The PDK used here is IHP SG13G2 with a modified .lib file: the timing, capacitance and power values were changed, while the .lef, .gds and wire RC files are unchanged. All results below are for the modified .lib, and differ from what the original PDK gives.

**src/rtl/spi_pkg.sv**
```systemverilog
// Shared SPI definitions: frame/config widths and the arbiter state encoding.
// The frame layout matches what spi_master expects on driver_data.
package spi_pkg;

  localparam int DWIDTH  = 8;
  localparam int AWIDTH  = 8;
  localparam int FRAME_W = DWIDTH + AWIDTH + 3 + 2;
  localparam int CFG_W   = 2;

  typedef enum logic [1:0] {
    ARB_IDLE = 2'd0,
    ARB_BUSY = 2'd1,
    ARB_GAP  = 2'd2
  } arb_state_t;

endpackage

```
**src/rtl/spi_rr_picker.sv**
```systemverilog
// Combinational round-robin picker: rotates the request vector so the search
// starts at ptr, takes the lowest set bit, then maps it back to a requester index.
module spi_rr_picker #(
  parameter int NREQ = 4,
  parameter int IW   = $clog2(NREQ)
) (
  input  logic [NREQ-1:0] req,
  input  logic [IW-1:0]   ptr,
  output logic            valid,
  output logic [IW-1:0]   idx
);

  logic [NREQ-1:0] w_rot;
  logic [IW-1:0]   w_off;

  // ptr + offset never reaches 2*NREQ, so one conditional subtract is a full modulo
  function automatic int wrap_idx(input int v);
    return (v >= NREQ) ? (v - NREQ) : v;
  endfunction

  // Rotate so that bit 0 corresponds to requester ptr
  always_comb begin
    w_rot = '0;
    for (int j = 0; j < NREQ; j++) begin
      w_rot[j] = req[wrap_idx(int'(ptr) + j)];
    end
  end

  // Priority-encode the rotated vector; scanning downward leaves the lowest hit
  always_comb begin
    valid = 1'b0;
    w_off = '0;
    for (int j = NREQ - 1; j >= 0; j--) begin
      valid = valid | w_rot[j];
      w_off = w_rot[j] ? IW'(j) : w_off;
    end
  end

  assign idx = IW'(wrap_idx(int'(w_off) + int'(ptr)));

endmodule

```
**src/rtl/spi_arbiter.sv**
```systemverilog
// Round-robin arbiter sharing one spi_master among NREQ requesters, with a
// per-transaction timeout and a forced idle gap so ss_n deasserts between frames.
module spi_arbiter
  import spi_pkg::*;
#(
  parameter int NREQ        = 4,
  parameter int TIMEOUT_CYC = 4096,
  parameter int GAP_CYCLES  = 2
) (
  input  logic                           clk,
  input  logic                           rst,
  input  logic [NREQ-1:0]                req_valid,
  input  logic [NREQ-1:0][FRAME_W-1:0]   req_frame,
  input  logic [NREQ-1:0][CFG_W-1:0]     req_cfg,
  output logic [NREQ-1:0]                req_ready,
  output logic [NREQ-1:0]                rsp_valid,
  output logic [DWIDTH-1:0]              rsp_data,
  output logic                           rsp_err,
  output logic                           busy,
  output logic [$clog2(NREQ)-1:0]        grant_id,
  output logic                           master_en,
  output logic [FRAME_W-1:0]             driver_data,
  output logic [CFG_W-1:0]               driver_cfg,
  input  logic                           driver_read,
  input  logic [DWIDTH-1:0]              spi_slv_read_data
);

  localparam int IW    = $clog2(NREQ);
  localparam int TO_W  = $clog2(TIMEOUT_CYC + 1);
  localparam int GAP_W = (GAP_CYCLES > 0) ? $clog2(GAP_CYCLES + 1) : 1;

  localparam logic [TO_W-1:0]  TO_LAST  = TO_W'(TIMEOUT_CYC - 1);
  localparam logic [TO_W-1:0]  TO_ONE   = TO_W'(1);
  localparam logic [GAP_W-1:0] GAP_LAST = GAP_W'((GAP_CYCLES > 0) ? (GAP_CYCLES - 1) : 0);
  localparam logic [GAP_W-1:0] GAP_ONE  = GAP_W'(1);
  localparam logic [IW-1:0]    IW_LAST  = IW'(NREQ - 1);
  localparam logic [IW-1:0]    IW_ONE   = IW'(1);
  localparam logic [NREQ-1:0]  REQ_ONE  = NREQ'(1);

  arb_state_t           r_state;
  arb_state_t           w_state_next;
  logic [IW-1:0]        r_rr_ptr;
  logic [TO_W-1:0]      r_to_cnt;
  logic [GAP_W-1:0]     r_gap_cnt;
  logic [NREQ-1:0]      r_rsp_valid;
  logic [DWIDTH-1:0]    r_rsp_data;
  logic                 r_rsp_err;
  logic                 r_busy;
  logic                 r_master_en;
  logic [IW-1:0]        r_grant_id;
  logic [FRAME_W-1:0]   r_driver_data;
  logic [CFG_W-1:0]     r_driver_cfg;
  logic [NREQ-1:0]      w_req_ready;
  logic                 w_pick_valid;
  logic [IW-1:0]        w_pick_idx;
  logic                 w_expired;

  spi_rr_picker #(.NREQ(NREQ), .IW(IW)) u_picker (
    .req   (req_valid),
    .ptr   (r_rr_ptr),
    .valid (w_pick_valid),
    .idx   (w_pick_idx)
  );

  assign w_expired = (r_to_cnt == TO_LAST);

  // Next-state decode and the combinational accept strobe
  always_comb begin
    w_state_next = r_state;
    w_req_ready  = '0;
    case (r_state)
      ARB_IDLE: begin
        if (w_pick_valid) begin
          w_state_next = ARB_BUSY;
          w_req_ready  = REQ_ONE << w_pick_idx;
        end else begin
          w_state_next = ARB_IDLE;
        end
      end
      ARB_BUSY: begin
        if (driver_read || w_expired) begin
          w_state_next = (GAP_CYCLES == 0) ? ARB_IDLE : ARB_GAP;
        end else begin
          w_state_next = ARB_BUSY;
        end
      end
      ARB_GAP: begin
        if (r_gap_cnt == GAP_LAST) begin
          w_state_next = ARB_IDLE;
        end else begin
          w_state_next = ARB_GAP;
        end
      end
      default: w_state_next = ARB_IDLE;
    endcase
  end

  // State register; master_en/busy are registered from the next state so they align with it
  always_ff @(posedge clk) begin
    if (rst) begin
      r_state     <= ARB_IDLE;
      r_master_en <= 1'b0;
      r_busy      <= 1'b0;
    end else begin
      r_state     <= w_state_next;
      r_master_en <= (w_state_next == ARB_BUSY);
      r_busy      <= (w_state_next != ARB_IDLE);
    end
  end

  // Payload capture, counters and response; driver_read beats a coincident timeout
  always_ff @(posedge clk) begin
    if (rst) begin
      r_rr_ptr      <= '0;
      r_to_cnt      <= '0;
      r_gap_cnt     <= '0;
      r_rsp_valid   <= '0;
      r_rsp_data    <= '0;
      r_rsp_err     <= 1'b0;
      r_grant_id    <= '0;
      r_driver_data <= '0;
      r_driver_cfg  <= '0;
    end else begin
      r_rsp_valid <= '0;
      case (r_state)
        ARB_IDLE: begin
          if (w_pick_valid) begin
            r_driver_data <= req_frame[w_pick_idx];
            r_driver_cfg  <= req_cfg[w_pick_idx];
            r_grant_id    <= w_pick_idx;
            r_rr_ptr      <= (w_pick_idx == IW_LAST) ? '0 : (w_pick_idx + IW_ONE);
            r_to_cnt      <= '0;
          end
        end
        ARB_BUSY: begin
          r_gap_cnt <= '0;
          if (driver_read) begin
            r_rsp_data  <= spi_slv_read_data;
            r_rsp_err   <= 1'b0;
            r_rsp_valid <= REQ_ONE << r_grant_id;
          end else if (w_expired) begin
            r_rsp_data  <= '0;
            r_rsp_err   <= 1'b1;
            r_rsp_valid <= REQ_ONE << r_grant_id;
          end else begin
            r_to_cnt <= r_to_cnt + TO_ONE;
          end
        end
        ARB_GAP: begin
          if (r_gap_cnt != GAP_LAST) begin
            r_gap_cnt <= r_gap_cnt + GAP_ONE;
          end
        end
        default: begin
          r_to_cnt <= '0;
        end
      endcase
    end
  end

  assign req_ready   = w_req_ready;
  assign rsp_valid   = r_rsp_valid;
  assign rsp_data    = r_rsp_data;
  assign rsp_err     = r_rsp_err;
  assign busy        = r_busy;
  assign grant_id    = r_grant_id;
  assign master_en   = r_master_en;
  assign driver_data = r_driver_data;
  assign driver_cfg  = r_driver_cfg;

endmodule
```
**config.mk**
```make
export PLATFORM = ihp-sg13g2
export DESIGN_NAME = spi_arbiter
export DESIGN_NICKNAME = d
export VERILOG_FILES = /design/src/rtl/spi_pkg.sv /design/src/rtl/spi_rr_picker.sv /design/src/rtl/spi_arbiter.sv
export SDC_FILE = /design/constraint.sdc
export NUM_CORES = 1
export LEC_CHECK = 0
export BUFFER_PORTS_ARGS = -buffer_cell sg13g2_buf_1
export CAP_MARGIN = 20
export CORE_UTILIZATION = 44
export CTS_CLUSTER_DIAMETER = 150
export DETAILED_ROUTE_END_ITERATION = 6
export LIB_FILES = /design/modified/sg13g2_stdcell_typ_1p20V_25C.lib
export PLACE_DENSITY = 0.7
export SLEW_MARGIN = 5
export SYNTH_ARGS = -nofsm -noshare
export SYNTH_HDL_FRONTEND = slang
export SYNTH_SLANG_ARGS = --single-unit
```
**constraint.sdc**
```tcl
create_clock -name clk -period 2.7 [get_ports clk]
set_input_delay 0 -clock clk [delete_from_list [all_inputs] [get_ports clk]]
set_output_delay 0 -clock clk [all_outputs]
set_load 0.005 [all_outputs]
```
**ihp-sg13g2_excerpts/config.mk**
```make
# From ihp-sg13g2/config.mk (excerpt)
# The design's config.mk overrides what is set with ?=.
export DONT_USE_CELLS += \
sg13g2_lgcp_1 \
sg13g2_sighold \
sg13g2_slgcp_1 \
sg13g2_dfrbp_2
export IO_PLACER_V ?= Metal2
export IO_PLACER_H ?= Metal3
export CORE_MARGIN ?= 17.5
export PLACE_DENSITY ?= 0.65
export MIN_ROUTING_LAYER    ?= Metal2
export MAX_ROUTING_LAYER    ?= Metal5
```
**ihp-sg13g2_excerpts/tech.lef**
```lef
# From ihp-sg13g2/lef/sg13g2_tech.lef (excerpt)
LAYER Metal2
  TYPE ROUTING ;
  DIRECTION VERTICAL ;
  PITCH 0.48 ;
  WIDTH 0.20 ;
END Metal2
LAYER Metal3
  TYPE ROUTING ;
  DIRECTION HORIZONTAL ;
  PITCH 0.42 ;
  WIDTH 0.20 ;
END Metal3
LAYER Metal4
  TYPE ROUTING ;
  DIRECTION VERTICAL ;
  PITCH 0.48 ;
  WIDTH 0.20 ;
END Metal4
LAYER Metal5
  TYPE ROUTING ;
  DIRECTION HORIZONTAL ;
  PITCH 0.42 ;
  WIDTH 0.20 ;
END Metal5
# From ihp-sg13g2/lef/sg13g2_stdcell.lef (excerpt)
SITE CoreSite
  CLASS CORE ;
  SIZE 0.48 BY 3.78 ;
END CoreSite
```
**ihp-sg13g2_excerpts/setRC.tcl**
```tcl
# From ihp-sg13g2/setRC.tcl (excerpt)
# Resistance in kohm and capacitance in pF, per um of wire. Final timing uses extracted values instead.
set_layer_rc -layer Metal2 -resistance 2.53519E-03 -capacitance 1.69121E-04
set_layer_rc -layer Metal3 -resistance 1.54329E-03 -capacitance 1.82832E-04
set_layer_rc -layer Metal4 -resistance 6.31424E-04 -capacitance 1.66454E-04
set_layer_rc -layer Metal5 -resistance 6.84051E-04 -capacitance 8.57431E-05
set_wire_rc -signal -resistance 2.07259E-03 -capacitance 1.73072E-04
set_wire_rc -clock -resistance 2.48603E-03 -capacitance 1.44812E-04
```
**ihp-sg13g2_excerpts/modified/cells.lib**
```liberty
/* modified .lib (not the original values) */
/* An excerpt, not the whole library; the values are the modified ones that the flow read. It holds,
   for a selection of cell families, the type with the most total area after synthesis. Some cells
   of the worst setup path after synthesis are included. Delay tables are given for some arcs of
   that path, cut to the rows and columns near its slews and loads. The other tables are samples,
   cut to their first index points. Everything else is left out. */
/* /design/modified/sg13g2_stdcell_typ_1p20V_25C.lib (modified) */
library (sg13g2_stdcell_typ_1p20V_25C) {
  delay_model : table_lookup;
  capacitive_load_unit (1,pf);
  leakage_power_unit : "1pW";
  time_unit : "1ns";
  voltage_unit : "1V";
  input_threshold_pct_fall : 50;
  input_threshold_pct_rise : 50;
  nom_voltage : 1.2;
  output_threshold_pct_fall : 50;
  output_threshold_pct_rise : 50;
  slew_lower_threshold_pct_fall : 20;
  slew_lower_threshold_pct_rise : 20;
  slew_upper_threshold_pct_fall : 80;
  slew_upper_threshold_pct_rise : 80;
  power_lut_template (POWER_7x7ds1) {
    variable_1 : input_transition_time;
    variable_2 : total_output_net_capacitance;
  }
  lu_table_template (TIMING_DELAY_7x7ds1) {
    variable_1 : input_net_transition;
    variable_2 : total_output_net_capacitance;
  }
  power_lut_template (passive_POWER_7x1ds1) {
    variable_1 : input_transition_time;
  }
  cell (sg13g2_a21oi_1) {
    area : 9.072;
    cell_leakage_power : 83.5682;
    pin (Y) {
      direction : "output";
      function : "!((A1*A2)+B1)";
      timing () {
        related_pin : "A1";
        timing_sense : negative_unate;
        timing_type : combinational;
        cell_rise (TIMING_DELAY_7x7ds1) {
          index_1 ("0.0186, 0.0966");
          index_2 ("0.001, 0.0234");
          values ( \
            "0.050663, 0.192999", \
            "0.0784596, 0.228055" \
          );
        }
      }
    }
    pin (A1) {
      direction : "input";
      capacitance : 0.00343587;
      rise_capacitance : 0.00340395;
      fall_capacitance : 0.00346779;
    }
    pin (A2) {
      direction : "input";
      capacitance : 0.00347642;
      rise_capacitance : 0.00352923;
      fall_capacitance : 0.0034236;
    }
    pin (B1) {
      direction : "input";
      capacitance : 0.00328125;
      rise_capacitance : 0.00336163;
      fall_capacitance : 0.00320088;
    }
  }
  cell (sg13g2_and2_1) {
    area : 9.072;
    cell_leakage_power : 111.464;
    pin (X) {
      direction : "output";
      function : "(A*B)";
      timing () {
        related_pin : "A";
        timing_sense : positive_unate;
        timing_type : combinational;
        cell_rise (TIMING_DELAY_7x7ds1) {
          index_1 ("0.0186, 0.0966");
          index_2 ("0.001, 0.0234, 0.039");
          values ( \
            "0.123976, 0.252603, 0.334328", \
            "0.184171, 0.314618, 0.396201" \
          );
        }
      }
      internal_power () {
        related_pin : "B";
        rise_power (POWER_7x7ds1) {
          index_1 ("0.0186, 0.0966");
          index_2 ("0.001, 0.0234, 0.039");
          values ( \
            "0.00484723, 0.00509689, 0.00509834", \
            "0.0046943, 0.00491779, 0.00497755" \
          );
        }
      }
    }
    pin (A) {
      direction : "input";
      capacitance : 0.00266969;
      rise_capacitance : 0.00267159;
      fall_capacitance : 0.00266778;
    }
    pin (B) {
      direction : "input";
      capacitance : 0.00266293;
      rise_capacitance : 0.00271897;
      fall_capacitance : 0.00260688;
    }
  }
  cell (sg13g2_buf_1) {
    area : 7.2576;
    cell_leakage_power : 90.4599;
    pin (X) {
      direction : "output";
      function : "A";
    }
    pin (A) {
      direction : "input";
      capacitance : 0.00271607;
      rise_capacitance : 0.00275128;
      fall_capacitance : 0.00268086;
    }
  }
  cell (sg13g2_buf_4) {
    area : 14.5152;
    pin (X) {
      direction : "output";
      function : "A";
      timing () {
        related_pin : "A";
        timing_sense : positive_unate;
        timing_type : combinational;
        cell_rise (TIMING_DELAY_7x7ds1) {
          index_1 ("0.0186, 0.0966, 0.174");
          index_2 ("0.001, 0.0936");
          values ( \
            "0.0715713, 0.147937", \
            "0.113688, 0.191248", \
            "0.14349, 0.223547" \
          );
        }
      }
    }
    pin (A) {
      direction : "input";
      capacitance : 0.00444258;
      rise_capacitance : 0.00463104;
      fall_capacitance : 0.00425413;
    }
  }
  cell (sg13g2_buf_8) {
    area : 23.5872;
    pin (X) {
      direction : "output";
      function : "A";
      timing () {
        related_pin : "A";
        timing_sense : positive_unate;
        timing_type : combinational;
        cell_rise (TIMING_DELAY_7x7ds1) {
          index_1 ("0.0966, 0.174, 0.3294, 0.6408");
          index_2 ("0.001, 0.1872");
          values ( \
            "0.0946153, 0.169372", \
            "0.119459, 0.196199", \
            "0.155382, 0.23663", \
            "0.204913, 0.295812" \
          );
        }
      }
    }
    pin (A) {
      direction : "input";
      capacitance : 0.0102789;
      rise_capacitance : 0.0104506;
      fall_capacitance : 0.0101073;
    }
  }
  cell (sg13g2_dfrbpq_1) {
    area : 48.9888;
    cell_leakage_power : 515.621;
    pin (Q) {
      direction : "output";
      function : "IQ";
      timing () {
        related_pin : "CLK";
        timing_sense : non_unate;
        timing_type : rising_edge;
        cell_rise (TIMING_DELAY_7x7ds1) {
          index_1 ("0.0186, 0.0966, 0.174");
          index_2 ("0.001, 0.0234, 0.039");
          values ( \
            "0.246973, 0.350058, 0.418498", \
            "0.306335, 0.410329, 0.478952", \
            "0.346892, 0.450695, 0.5193" \
          );
        }
      }
    }
    pin (CLK) {
      direction : "input";
      capacitance : 0.00326822;
      rise_capacitance : 0.00350383;
      fall_capacitance : 0.00299334;
      internal_power () {
        rise_power (passive_POWER_7x1ds1) {
          index_1 ("0.0186, 0.0966");
          values ( \
            "0.00784323, 0.00756895" \
          );
        }
      }
    }
    pin (D) {
      direction : "input";
      capacitance : 0.00167515;
      rise_capacitance : 0.00166325;
      fall_capacitance : 0.00168707;
    }
    pin (RESET_B) {
      direction : "input";
      capacitance : 0.00600226;
      rise_capacitance : 0.00601398;
      fall_capacitance : 0.00599249;
    }
    ff (IQ,IQN) {
      clear : "RESET_B'";
      clocked_on : "CLK";
      next_state : "D";
    }
  }
  cell (sg13g2_inv_1) {
    area : 5.4432;
    cell_leakage_power : 84.4243;
    pin (Y) {
      direction : "output";
      function : "!(A)";
      timing () {
        related_pin : "A";
        timing_sense : negative_unate;
        timing_type : combinational;
        cell_rise (TIMING_DELAY_7x7ds1) {
          index_1 ("0.0186, 0.0966, 0.174");
          index_2 ("0.001, 0.0234");
          values ( \
            "0.0267341, 0.110366", \
            "0.0517834, 0.165593", \
            "0.0642971, 0.209339" \
          );
        }
      }
    }
    pin (A) {
      direction : "input";
      capacitance : 0.00283878;
      rise_capacitance : 0.00289001;
      fall_capacitance : 0.00278755;
    }
  }
  cell (sg13g2_mux2_1) {
    area : 18.144;
    cell_leakage_power : 221.705;
    pin (X) {
      direction : "output";
      function : "(!S*A0)+(S*A1)";
      timing () {
        related_pin : "A0";
        timing_sense : positive_unate;
        timing_type : combinational;
        cell_rise (TIMING_DELAY_7x7ds1) {
          index_1 ("0.0186, 0.0966, 0.174");
          index_2 ("0.001, 0.0234");
          values ( \
            "0.10809, 0.204709", \
            "0.156678, 0.253753", \
            "0.189742, 0.288039" \
          );
        }
      }
    }
    pin (A0) {
      direction : "input";
      capacitance : 0.00247469;
      rise_capacitance : 0.00251248;
      fall_capacitance : 0.00243689;
    }
    pin (A1) {
      direction : "input";
      capacitance : 0.0025673;
      rise_capacitance : 0.00260494;
      fall_capacitance : 0.00252966;
    }
    pin (S) {
      direction : "input";
      capacitance : 0.00449478;
      rise_capacitance : 0.00453597;
      fall_capacitance : 0.00445359;
    }
  }
  cell (sg13g2_nand2_2) {
    area : 10.8864;
    pin (Y) {
      direction : "output";
      function : "!(A*B)";
      timing () {
        related_pin : "A";
        timing_sense : negative_unate;
        timing_type : combinational;
        cell_rise (TIMING_DELAY_7x7ds1) {
          index_1 ("0.174, 0.3294");
          index_2 ("0.001, 0.0468");
          values ( \
            "0.0881798, 0.299852", \
            "0.107927, 0.396242" \
          );
        }
      }
    }
    pin (A) {
      direction : "input";
      capacitance : 0.00693361;
      rise_capacitance : 0.00704843;
      fall_capacitance : 0.0068188;
    }
    pin (B) {
      direction : "input";
      capacitance : 0.00708428;
      rise_capacitance : 0.00738086;
      fall_capacitance : 0.0067877;
    }
  }
  cell (sg13g2_nand2b_1) {
    area : 9.072;
    pin (Y) {
      direction : "output";
      function : "!(!A_N*B)";
      timing () {
        related_pin : "A_N";
        timing_sense : positive_unate;
        timing_type : combinational;
        cell_rise (TIMING_DELAY_7x7ds1) {
          index_1 ("0.0966, 0.174");
          index_2 ("0.001, 0.0234");
          values ( \
            "0.157212, 0.278732", \
            "0.195914, 0.318546" \
          );
        }
      }
    }
    pin (A_N) {
      direction : "input";
      capacitance : 0.0027803;
      rise_capacitance : 0.0028174;
      fall_capacitance : 0.0027432;
    }
    pin (B) {
      direction : "input";
      capacitance : 0.00375146;
      rise_capacitance : 0.0038982;
      fall_capacitance : 0.00360473;
    }
  }
  cell (sg13g2_nand4_1) {
    area : 10.8864;
    cell_leakage_power : 136.442;
    pin (Y) {
      direction : "output";
      function : "!(A*B*C*D)";
      internal_power () {
        related_pin : "D";
        rise_power (POWER_7x7ds1) {
          index_1 ("0.0186, 0.0966");
          index_2 ("0.001, 0.0234, 0.039");
          values ( \
            "0.00184599, 0.00181634, 0.00181422", \
            "0.00168607, 0.00175054, 0.0017102" \
          );
        }
      }
    }
    pin (A) {
      direction : "input";
      capacitance : 0.00356008;
      rise_capacitance : 0.00359906;
      fall_capacitance : 0.00352108;
    }
    pin (B) {
      direction : "input";
      capacitance : 0.00373282;
      rise_capacitance : 0.00385266;
      fall_capacitance : 0.00361298;
    }
    pin (C) {
      direction : "input";
      capacitance : 0.00375605;
      rise_capacitance : 0.00389164;
      fall_capacitance : 0.00362045;
    }
    pin (D) {
      direction : "input";
      capacitance : 0.00371918;
      rise_capacitance : 0.00387037;
      fall_capacitance : 0.003568;
    }
  }
  cell (sg13g2_nor3_1) {
    area : 9.072;
    cell_leakage_power : 83.674;
    pin (Y) {
      direction : "output";
      function : "!(A+B+C)";
      timing () {
        related_pin : "A";
        timing_sense : negative_unate;
        timing_type : combinational;
        cell_rise (TIMING_DELAY_7x7ds1) {
          index_1 ("0.0186, 0.0966, 0.174");
          index_2 ("0.001, 0.0234");
          values ( \
            "0.0813726, 0.292138", \
            "0.10848, 0.321163", \
            "0.124943, 0.344164" \
          );
        }
      }
    }
    pin (A) {
      direction : "input";
      capacitance : 0.00334219;
      rise_capacitance : 0.00329684;
      fall_capacitance : 0.00338752;
    }
    pin (B) {
      direction : "input";
      capacitance : 0.00335471;
      rise_capacitance : 0.00334404;
      fall_capacitance : 0.00336539;
    }
    pin (C) {
      direction : "input";
      capacitance : 0.00321762;
      rise_capacitance : 0.00330356;
      fall_capacitance : 0.00313169;
    }
  }
  cell (sg13g2_o21ai_1) {
    area : 9.072;
    cell_leakage_power : 122.841;
    pin (Y) {
      direction : "output";
      function : "!((A1+A2)*B1)";
      timing () {
        related_pin : "A1";
        timing_sense : negative_unate;
        timing_type : combinational;
        cell_rise (TIMING_DELAY_7x7ds1) {
          index_1 ("0.0186, 0.0966");
          index_2 ("0.001, 0.0234");
          values ( \
            "0.0955833, 0.319787", \
            "0.136348, 0.366126" \
          );
        }
      }
    }
    pin (A1) {
      direction : "input";
      capacitance : 0.00421444;
      rise_capacitance : 0.00433023;
      fall_capacitance : 0.00409865;
    }
    pin (A2) {
      direction : "input";
      capacitance : 0.00417575;
      rise_capacitance : 0.00440942;
      fall_capacitance : 0.00394207;
    }
    pin (B1) {
      direction : "input";
      capacitance : 0.00401204;
      rise_capacitance : 0.00412453;
      fall_capacitance : 0.00389955;
    }
  }
  cell (sg13g2_or2_1) {
    area : 9.072;
    cell_leakage_power : 144.768;
    pin (X) {
      direction : "output";
      function : "(A+B)";
      timing () {
        related_pin : "A";
        timing_sense : positive_unate;
        timing_type : combinational;
        cell_rise (TIMING_DELAY_7x7ds1) {
          index_1 ("0.0186, 0.0966");
          index_2 ("0.001, 0.0234");
          values ( \
            "0.0834227, 0.181065", \
            "0.138425, 0.236841" \
          );
        }
      }
    }
    pin (A) {
      direction : "input";
      capacitance : 0.00227125;
      rise_capacitance : 0.00226256;
      fall_capacitance : 0.00227993;
    }
    pin (B) {
      direction : "input";
      capacitance : 0.00211335;
      rise_capacitance : 0.00216104;
      fall_capacitance : 0.00206565;
    }
  }
  cell (sg13g2_tiehi) {
    area : 7.2576;
    cell_leakage_power : 58.6468;
    pin (L_HI) {
      direction : "output";
      function : "1";
    }
  }
}
```
Results with the modified .lib:
Word level (Yosys, flattened, before mapping)
Cells that the tools add are included.
{ "word_totals": {"out_inout_bits": 44, "latch_bits": 0, "ramBits": 0, "wordCells": 106, "register_bits": 59, "n_memories": 0, "inputBits": 107, "rom_bits": 0} }
{ "classes": {"magnitude_cmp": 10, "bitwise_logic": 5, "multipliers": 0, "shifts": 2, "n_eq_ne": 11, "reduce_logical": 10, "mux": 44, "div": 0, "addsub": 12} }
{ "op_table": {"columns": ["cell", "count"], "rows": [
  ["$lt A32 B4 Y1 const B", 4],
  ["$mux W32", 4],
  ["$ge A32 B4 Y1 const B", 3],
  ["$sub A32 B4 Y32 const B", 3],
  ["$bmux W21 S2", 1],
  ["$mux W13", 3],
  ["$pmux W13 S3", 1],
  ["$mux W21", 1],
  ["$mux W2", 10],
  ["$mux W4", 4],
  ["$mux W8", 2],
  ["$add A13 B1 Y13 const B", 1],
  ["$eq A13 B12 Y1 const B", 1],
  ["$mux W1", 11],
  ["$bmux W1 S2", 4],
  ["$shl A1 B2 Y4 const A", 2],
  ["$add A2 B2 Y3 const B", 2],
  ["$eq A2 B1 Y1 const B", 3],
  ["$ne A2 B2 Y1 const B", 3],
  ["$pmux W2 S3", 1],
  ["$reduce_and A2 Y1", 3],
  ["$reduce_bool A2 Y1", 3],
  ["$add A2 B1 Y2 const B", 2],
  ["$bmux W2 S2", 1],
  ["other kinds (16)", 21]
]} }

Logic depth before layout (Yosys ltp)
{ "depth": {"word_depth": 16, "depth_mapped": 10, "depth_no_buf": 5} }

Modules after synthesis
Synthesis repeated with hierarchy kept, for this count alone.
{ "hier_totals": {"cells_unflattened": 352, "hier_area_um2": 6000.1} }
{ "by_module_without_submodules": {"columns": ["mod", "area_per_inst_um2", "instances", "cells_each", "seq_area_each_um2"], "rows": [
  ["spi_arbiter", 5827.8, 1, 334, 2841.4],
  ["spi_rr_picker", 172.4, 1, 18, 0.0]
]} }

Worst setup path before layout
No wires, ideal clock.
{ "synth_path": {"kind": "flip-flop to flip-flop", "startpoint": "reg r_rr_ptr[0]", "endpoint": "reg r_driver_data[18] (netlist: driver_data[18])", "required_time_ps": 2478, "n_path_buf": 2, "path_stages_with_launch": 8, "synth_period_minus_slack_ps": 2010, "arrival_time_ps": 1788, "setup_time_ps": 222, "path_slack_ps": 690, "cell_sequence": "dfrbpq_1 nand2b_1 buf_4 nand4_1 nand2_2 buf_8 nand4_1 nand3_1"} }
{ "synth_between": {"elab_chain_cells": 15, "elab_cells_between_ends": 41, "cone_classes": "add/sub (9); order compare (5); mux (23); bitwise (3); reduce/logical (1)"} }
{ "synth_lines": {"columns": ["element", "line", "rtl"], "rows": [
  ["start: declaration", "spi_arbiter.sv:42", "logic [IW-1:0] r_rr_ptr;"],
  ["start signal: assignment", "spi_arbiter.sv:131", "r_rr_ptr <= (w_pick_idx == IW_LAST) ? '0 : (w_pick_idx + IW_ONE);"],
  ["$add A2 B2 Y3", "spi_rr_picker.sv:25", "w_rot[j] = req[wrap_idx(int'(ptr) + j)];"],
  ["$sub A32 B4 Y32 or $ge A32 B4 Y1 (tied branches)", "spi_rr_picker.sv:18", "return (v >= NREQ) ? (v - NREQ) : v;"],
  ["$mux W32", "spi_rr_picker.sv:18", null],
  ["$bmux W1 S2", "spi_rr_picker.sv:25", null],
  ["$mux W1 (not written as such) (2 in a row)", "spi_rr_picker.sv:25", null],
  ["$mux W2 (4 in a row)", "spi_rr_picker.sv:35", "w_off = w_rot[j] ? IW'(j) : w_off;"],
  ["$add A2 B2 Y3", "spi_rr_picker.sv:39", "assign idx = IW'(wrap_idx(int'(w_off) + int'(ptr)));"],
  ["$ge A3 B3 Y1 or $sub A2 B1 Y2 (tied branches)", "spi_rr_picker.sv:18", null],
  ["$mux W2", "spi_rr_picker.sv:18", null],
  ["$bmux W21 S2", "spi_arbiter.sv:128", "r_driver_data <= req_frame[w_pick_idx];"],
  ["$mux W21 (not written as such)", "spi_arbiter.sv:128", null],
  ["end signal: assignment", "spi_arbiter.sv:128", null],
  ["end: declaration", "spi_arbiter.sv:51", "logic [FRAME_W-1:0] r_driver_data;"]
]} }
Parallel ways exist; a longest one is shown, timed or not. The select of a mux whose other input is x is not followed.
A chain may end at the register's enable or synchronous reset.

Worst setup path after layout
{ "layout_path": {"startpoint": "reg r_rr_ptr[0]", "endpoint": "out req_ready[2]"} }
{ "layout_between": {"elab_chain_cells": 16, "elab_cells_between_ends": 41, "cone_classes": "add/sub (9); order compare (5); shift (1); mux (23); bitwise (3)"} }
{ "layout_lines": {"columns": ["element", "line", "rtl"], "rows": [
  ["$add A2 B2 Y3", "spi_rr_picker.sv:25", null],
  ["$sub A32 B4 Y32 or $ge A32 B4 Y1 (tied branches)", "spi_rr_picker.sv:18", null],
  ["$mux W32", "spi_rr_picker.sv:18", null],
  ["$bmux W1 S2", "spi_rr_picker.sv:25", null],
  ["$mux W1 (not written as such) (2 in a row)", "spi_rr_picker.sv:25", null],
  ["$mux W2 (4 in a row)", "spi_rr_picker.sv:35", null],
  ["$add A2 B2 Y3", "spi_rr_picker.sv:39", null],
  ["$ge A3 B3 Y1 or $sub A2 B1 Y2 (tied branches)", "spi_rr_picker.sv:18", null],
  ["$mux W2", "spi_rr_picker.sv:18", null],
  ["$shl A1 B2 Y4", "spi_arbiter.sv:75", "w_req_ready = REQ_ONE << w_pick_idx;"],
  ["$mux W4 (*)", "spi_arbiter.sv:73", "if (w_pick_valid) begin"],
  ["$mux W4 (*)", "spi_arbiter.sv:71", "case (r_state)"],
  ["end: declaration", "spi_arbiter.sv:15", "output logic [NREQ-1:0] req_ready,"]
]} }
Every way passes the cells marked *; elsewhere a longest branch is shown, timed or not. The select of a mux whose other input is x is not followed.

Use of the excerpt's cells after synthesis
{ "synth_cells_by_type": {"columns": ["cell_type", "count", "area_um2"], "rows": [
  ["dfrbpq_1", 58, 2841.4],
  ["nand4_1", 50, 544.3],
  ["and2_1", 50, 453.6],
  ["a21oi_1", 45, 408.2],
  ["buf_1", 46, 333.8],
  ["nand2b_1", 34, 308.4],
  ["o21ai_1", 17, 154.2],
  ["nor3_1", 15, 136.1],
  ["buf_8", 5, 117.9],
  ["inv_1", 21, 114.3],
  ["buf_4", 2, 29.0],
  ["or2_1", 3, 27.2],
  ["mux2_1", 1, 18.1],
  ["nand2_2", 1, 10.9],
  ["tiehi", 1, 7.3],
  ["types not in the excerpt (18)", 175, 1951.0],
  ["all cells", 524, 7455.9]
]} }

Worst setup path after synthesis, arc by arc
No wires, ideal clock.
{ "synth_launch": {"kind": "flip-flop to flip-flop", "launch_clock_arrival_ns": 0.0000} }
{ "synth_path_arcs": {"columns": ["cell_type", "arc", "edges", "in_slew_ns", "fanout", "load_pF", "arc_delay_ns"], "rows": [
  ["dfrbpq_1", "CLK -> Q", "rise -> rise", 0.0000, 6, 0.0190, 0.3155],
  ["nand2b_1", "A_N -> Y", "rise -> rise", 0.1363, 1, 0.0046, 0.1969],
  ["buf_4", "A -> X", "rise -> rise", 0.0654, 8, 0.0265, 0.1180],
  ["nand4_1", "B -> Y", "rise -> fall", 0.0454, 3, 0.0129, 0.3239],
  ["nand2_2", "A -> Y", "fall -> rise", 0.3279, 7, 0.0402, 0.3536],
  ["buf_8", "A -> X", "rise -> rise", 0.2808, 10, 0.0385, 0.1602],
  ["nand4_1", "B -> Y", "rise -> fall", 0.0443, 1, 0.0036, 0.1852],
  ["nand3_1", "B -> Y", "fall -> rise", 0.1640, 1, 0.0017, 0.1344]
]} }
{ "synth_path_end": {"arrival_time_ns": 1.7878, "required_time_ns": 2.4779, "path_slack_ns": 0.6901} }

Results with the modified .lib:
==> results.yml <==
route:
  drt-total-wl_um: 20900
  dr.pass1.iters: 4
  num_vias: 4981
  routed_via_density: 6.15
  final_antenna_net_count: 0
  wl_per_cell_um: 25.8
  drc: 0
  drtIter0Drc: 414
clocking:
  cts_tree: "built"
  htreeDepth: 4
  clkTransAtPathRegs_ns: 0.03
  cts_made_buffers: 17
  post_cts_resize_count: 0
  cts_sinks: 58
  insertion_delay_ns: 0.36
  ctsRootBufferMaster: "buf_4"
  clock_tree.buffer_depth: 2
sta:
  finalSetupViolations: 0
  fin_ws_ns: 0.188
  min_period_ns: 2.51
  clock.fmax_mhz: 398
  finalHoldViolCount: 0
  rsz0062_at_grt: "false"
  fanout_violations: 1
  timing.final.crit_share_pct: 93.0
  fin_skew_ns: 0.00418
  slew_violations: 0
  tightest_slew_ns: 0.560
  setup_tns_ns: 0
  relSlewSlack_pct: 77.7
placed_design:
  place_ws_ns: 0.235
  dp_hpwl_um: 16200
  gp_congestion: 0.511
  placed_area_um2: 8970
  io_buffer_count: 150
cells_and_area:
  drive_above_1_share_pct: 3.95
  fin_area_um2: 10100
  mostFrequentLayoutCell: "buf_1"
  syn_to_final_growth_pct: 35.2
  final_cell_mix: "buf_1, dfrbpq_1, tiehi"
  diodes: 0
  nets: 913
yosys:
  synth.cell_area_um2: 7460
  yosysSeqAreaShare_pct: 38.1
  yosysUniqueCellTypes: 33
  postSynthAreaPerCell_um2: 14.2
  ys_warn_count: 1
  ys_ff_latch: 58
  synthCells: 524
pwr:
  combPwrFrac_pct: 25.0
  p_int_mw: 1.50
  p_sw_mw: 0.700
  clockPowerShare_pct: 31.3
  p_seq_share_pct: 43.7
  swShare_pct: 31.8
  p_per_area_nw_per_um2: 218
  leakagePower_nw: 459
  ir_worst_vdd_v: 0.00399
grt:
  track_usage_pct: 10.3
  grt.busiest_layer: "Metal2"
  use_metal3_pct: 13.9
  grt_max_degree: 17
  use_metal4_pct: 0.626
  grt_antenna_before_repair: 0
  overflow: 0
  grt_pass1_wl_um: 31600
  metal2_usage_pct: 28.2
  grt_pass1_vias: 4748
floorplanning:
  core_region_area_um2: 16700
  die_x_um: 165
  floorplan.initialDensity_pct: 44.8
  pin_count: 151
  rows: 34
  die_h_um: 165
  n_tap_cell: 0
  dieArea_um2: 27300
worst_hold_path:
  min-delay-path-class: "in2reg"
critical_path:
  crit_arrival_ns: 2.51
  worstPathMaxFanout: 7
  crit_type: "reg2out"
  end_kind: "output port"
  worstPathRequired_ns: 2.70
  cp-start-kind: "flop"
outcome:
  violations: "fanout limit"
  status: "complete, but fails checks"
job:
  drv_cap: 0
-- sequential cells by signal (all words and copies together), names as in the netlist --
name / cells
r_gap_cnt: 2
rsp_valid: 4
r_to_cnt: 13
r_rr_ptr: 2
rsp_err: 1
grant_id: 2
driver_cfg: 2
driver_data: 21
rsp_data: 8
busy: 1
r_state: 2
-- kinds of logic after synthesis --
group / Yosys count / synth area share [%]
AOI/OAI and AO/OA: 153 / 22.9
buffers and inverters: 79 / 8.59
DFF: 58 / 38.1
muxes: 1 / 0.243
other: 1 / 0.0973
and+or+nand+nor: 232 / 30.1
-- area by class of cell --
class	instances	area, um2
tie	58	421
fill	903	6570
sequential	58	2840
clock buffer	23	446
timing repair buffer	264	2290
inverter	21	114
multi-input combinational	386	3970
-- cell usage after synthesis (all sizes together) --
cell type | count | area (um2)
a21o | 31 | 394
a21oi | 46 | 423
a221oi | 26 | 377
a22oi | 33 | 358
and2 | 50 | 454
and3 | 2 | 25.4
and4 | 1 | 14.5
buf | 58 | 526
dfrbpq | 58 | 2840
inv | 21 | 114
mux2 | 1 | 18.1
nand2 | 9 | 68.9
nand2b | 34 | 308
nand3 | 33 | 299
nand3b | 3 | 38.1
nand4 | 50 | 544
nor2 | 17 | 123
nor2b | 5 | 45.4
nor3 | 16 | 152
nor4 | 6 | 98.0
o21ai | 17 | 154
or2 | 3 | 27.2
or3 | 1 | 12.7
or4 | 2 | 30.8
tiehi | 1 | 7.26
-- through the flow --
stage	instances	power (mW)	hold slack, ns	utilization, %
2_1_floorplan	581	1.28	0.150	-
3_3_place_gp	745	1.45	0.215	53.9
3_5_place_dp	745	1.47	0.219	53.9
4_1_cts	808	2.20	0.00217	60.5
5_1_grt	810	2.32	0.0127	60.5
6_report	810	2.20	0.0284	60.5
-- worst max-delay path, cell delays in order, from the launching register on --
cell      delay [ns]
dfrbpq_1        0.38
nand2b_1        0.38
nand4_1         0.50
nand2_2         0.24
buf_1           0.21
and3_1          0.32
buf_1           0.12
-- repair_timing --
item,in CTS,in global routing
hold buffers,40,0
hold endpoints to repair,34,0
setup buffers,0,2
endpoints found under the setup margin,0,4
-- path summary, 6_finish.rpt --
kind	slack, ns	cells past startpoint	endpoint	start
max	0.19	6	req_ready[2]	r_rr_ptr[0]
min	0.03	3	driver_data[2]	req_frame[44]
max reg2reg	0.25	7	driver_data[11]	r_rr_ptr[0]
min reg2reg	0.46	2	rsp_err	rsp_err
-- power groups by stage --
| stage | combinational, mW | sequential (mW) | clock [mW] |
|---|---|---|---|
| after CTS | 0.534 | 0.961 | 0.702 |
| after global routing | 0.608 | 0.969 | 0.742 |
| after detailed placement | 0.501 | 0.970 | 0 |
| final | 0.549 | 0.961 | 0.689 |
| after floorplan | 0.328 | 0.953 | 0 |
| after global placement | 0.486 | 0.968 | 0 |
-- layer usage --
metal	share of wire [%]	wire length [um]	up-vias
Metal5	0	0	-
Metal4	6.5	1370	0
Metal3	39	8230	223
Metal2	54	11300	2274
Metal1	-	-	2484
Note: power is estimated with default switching activity, not from simulation.
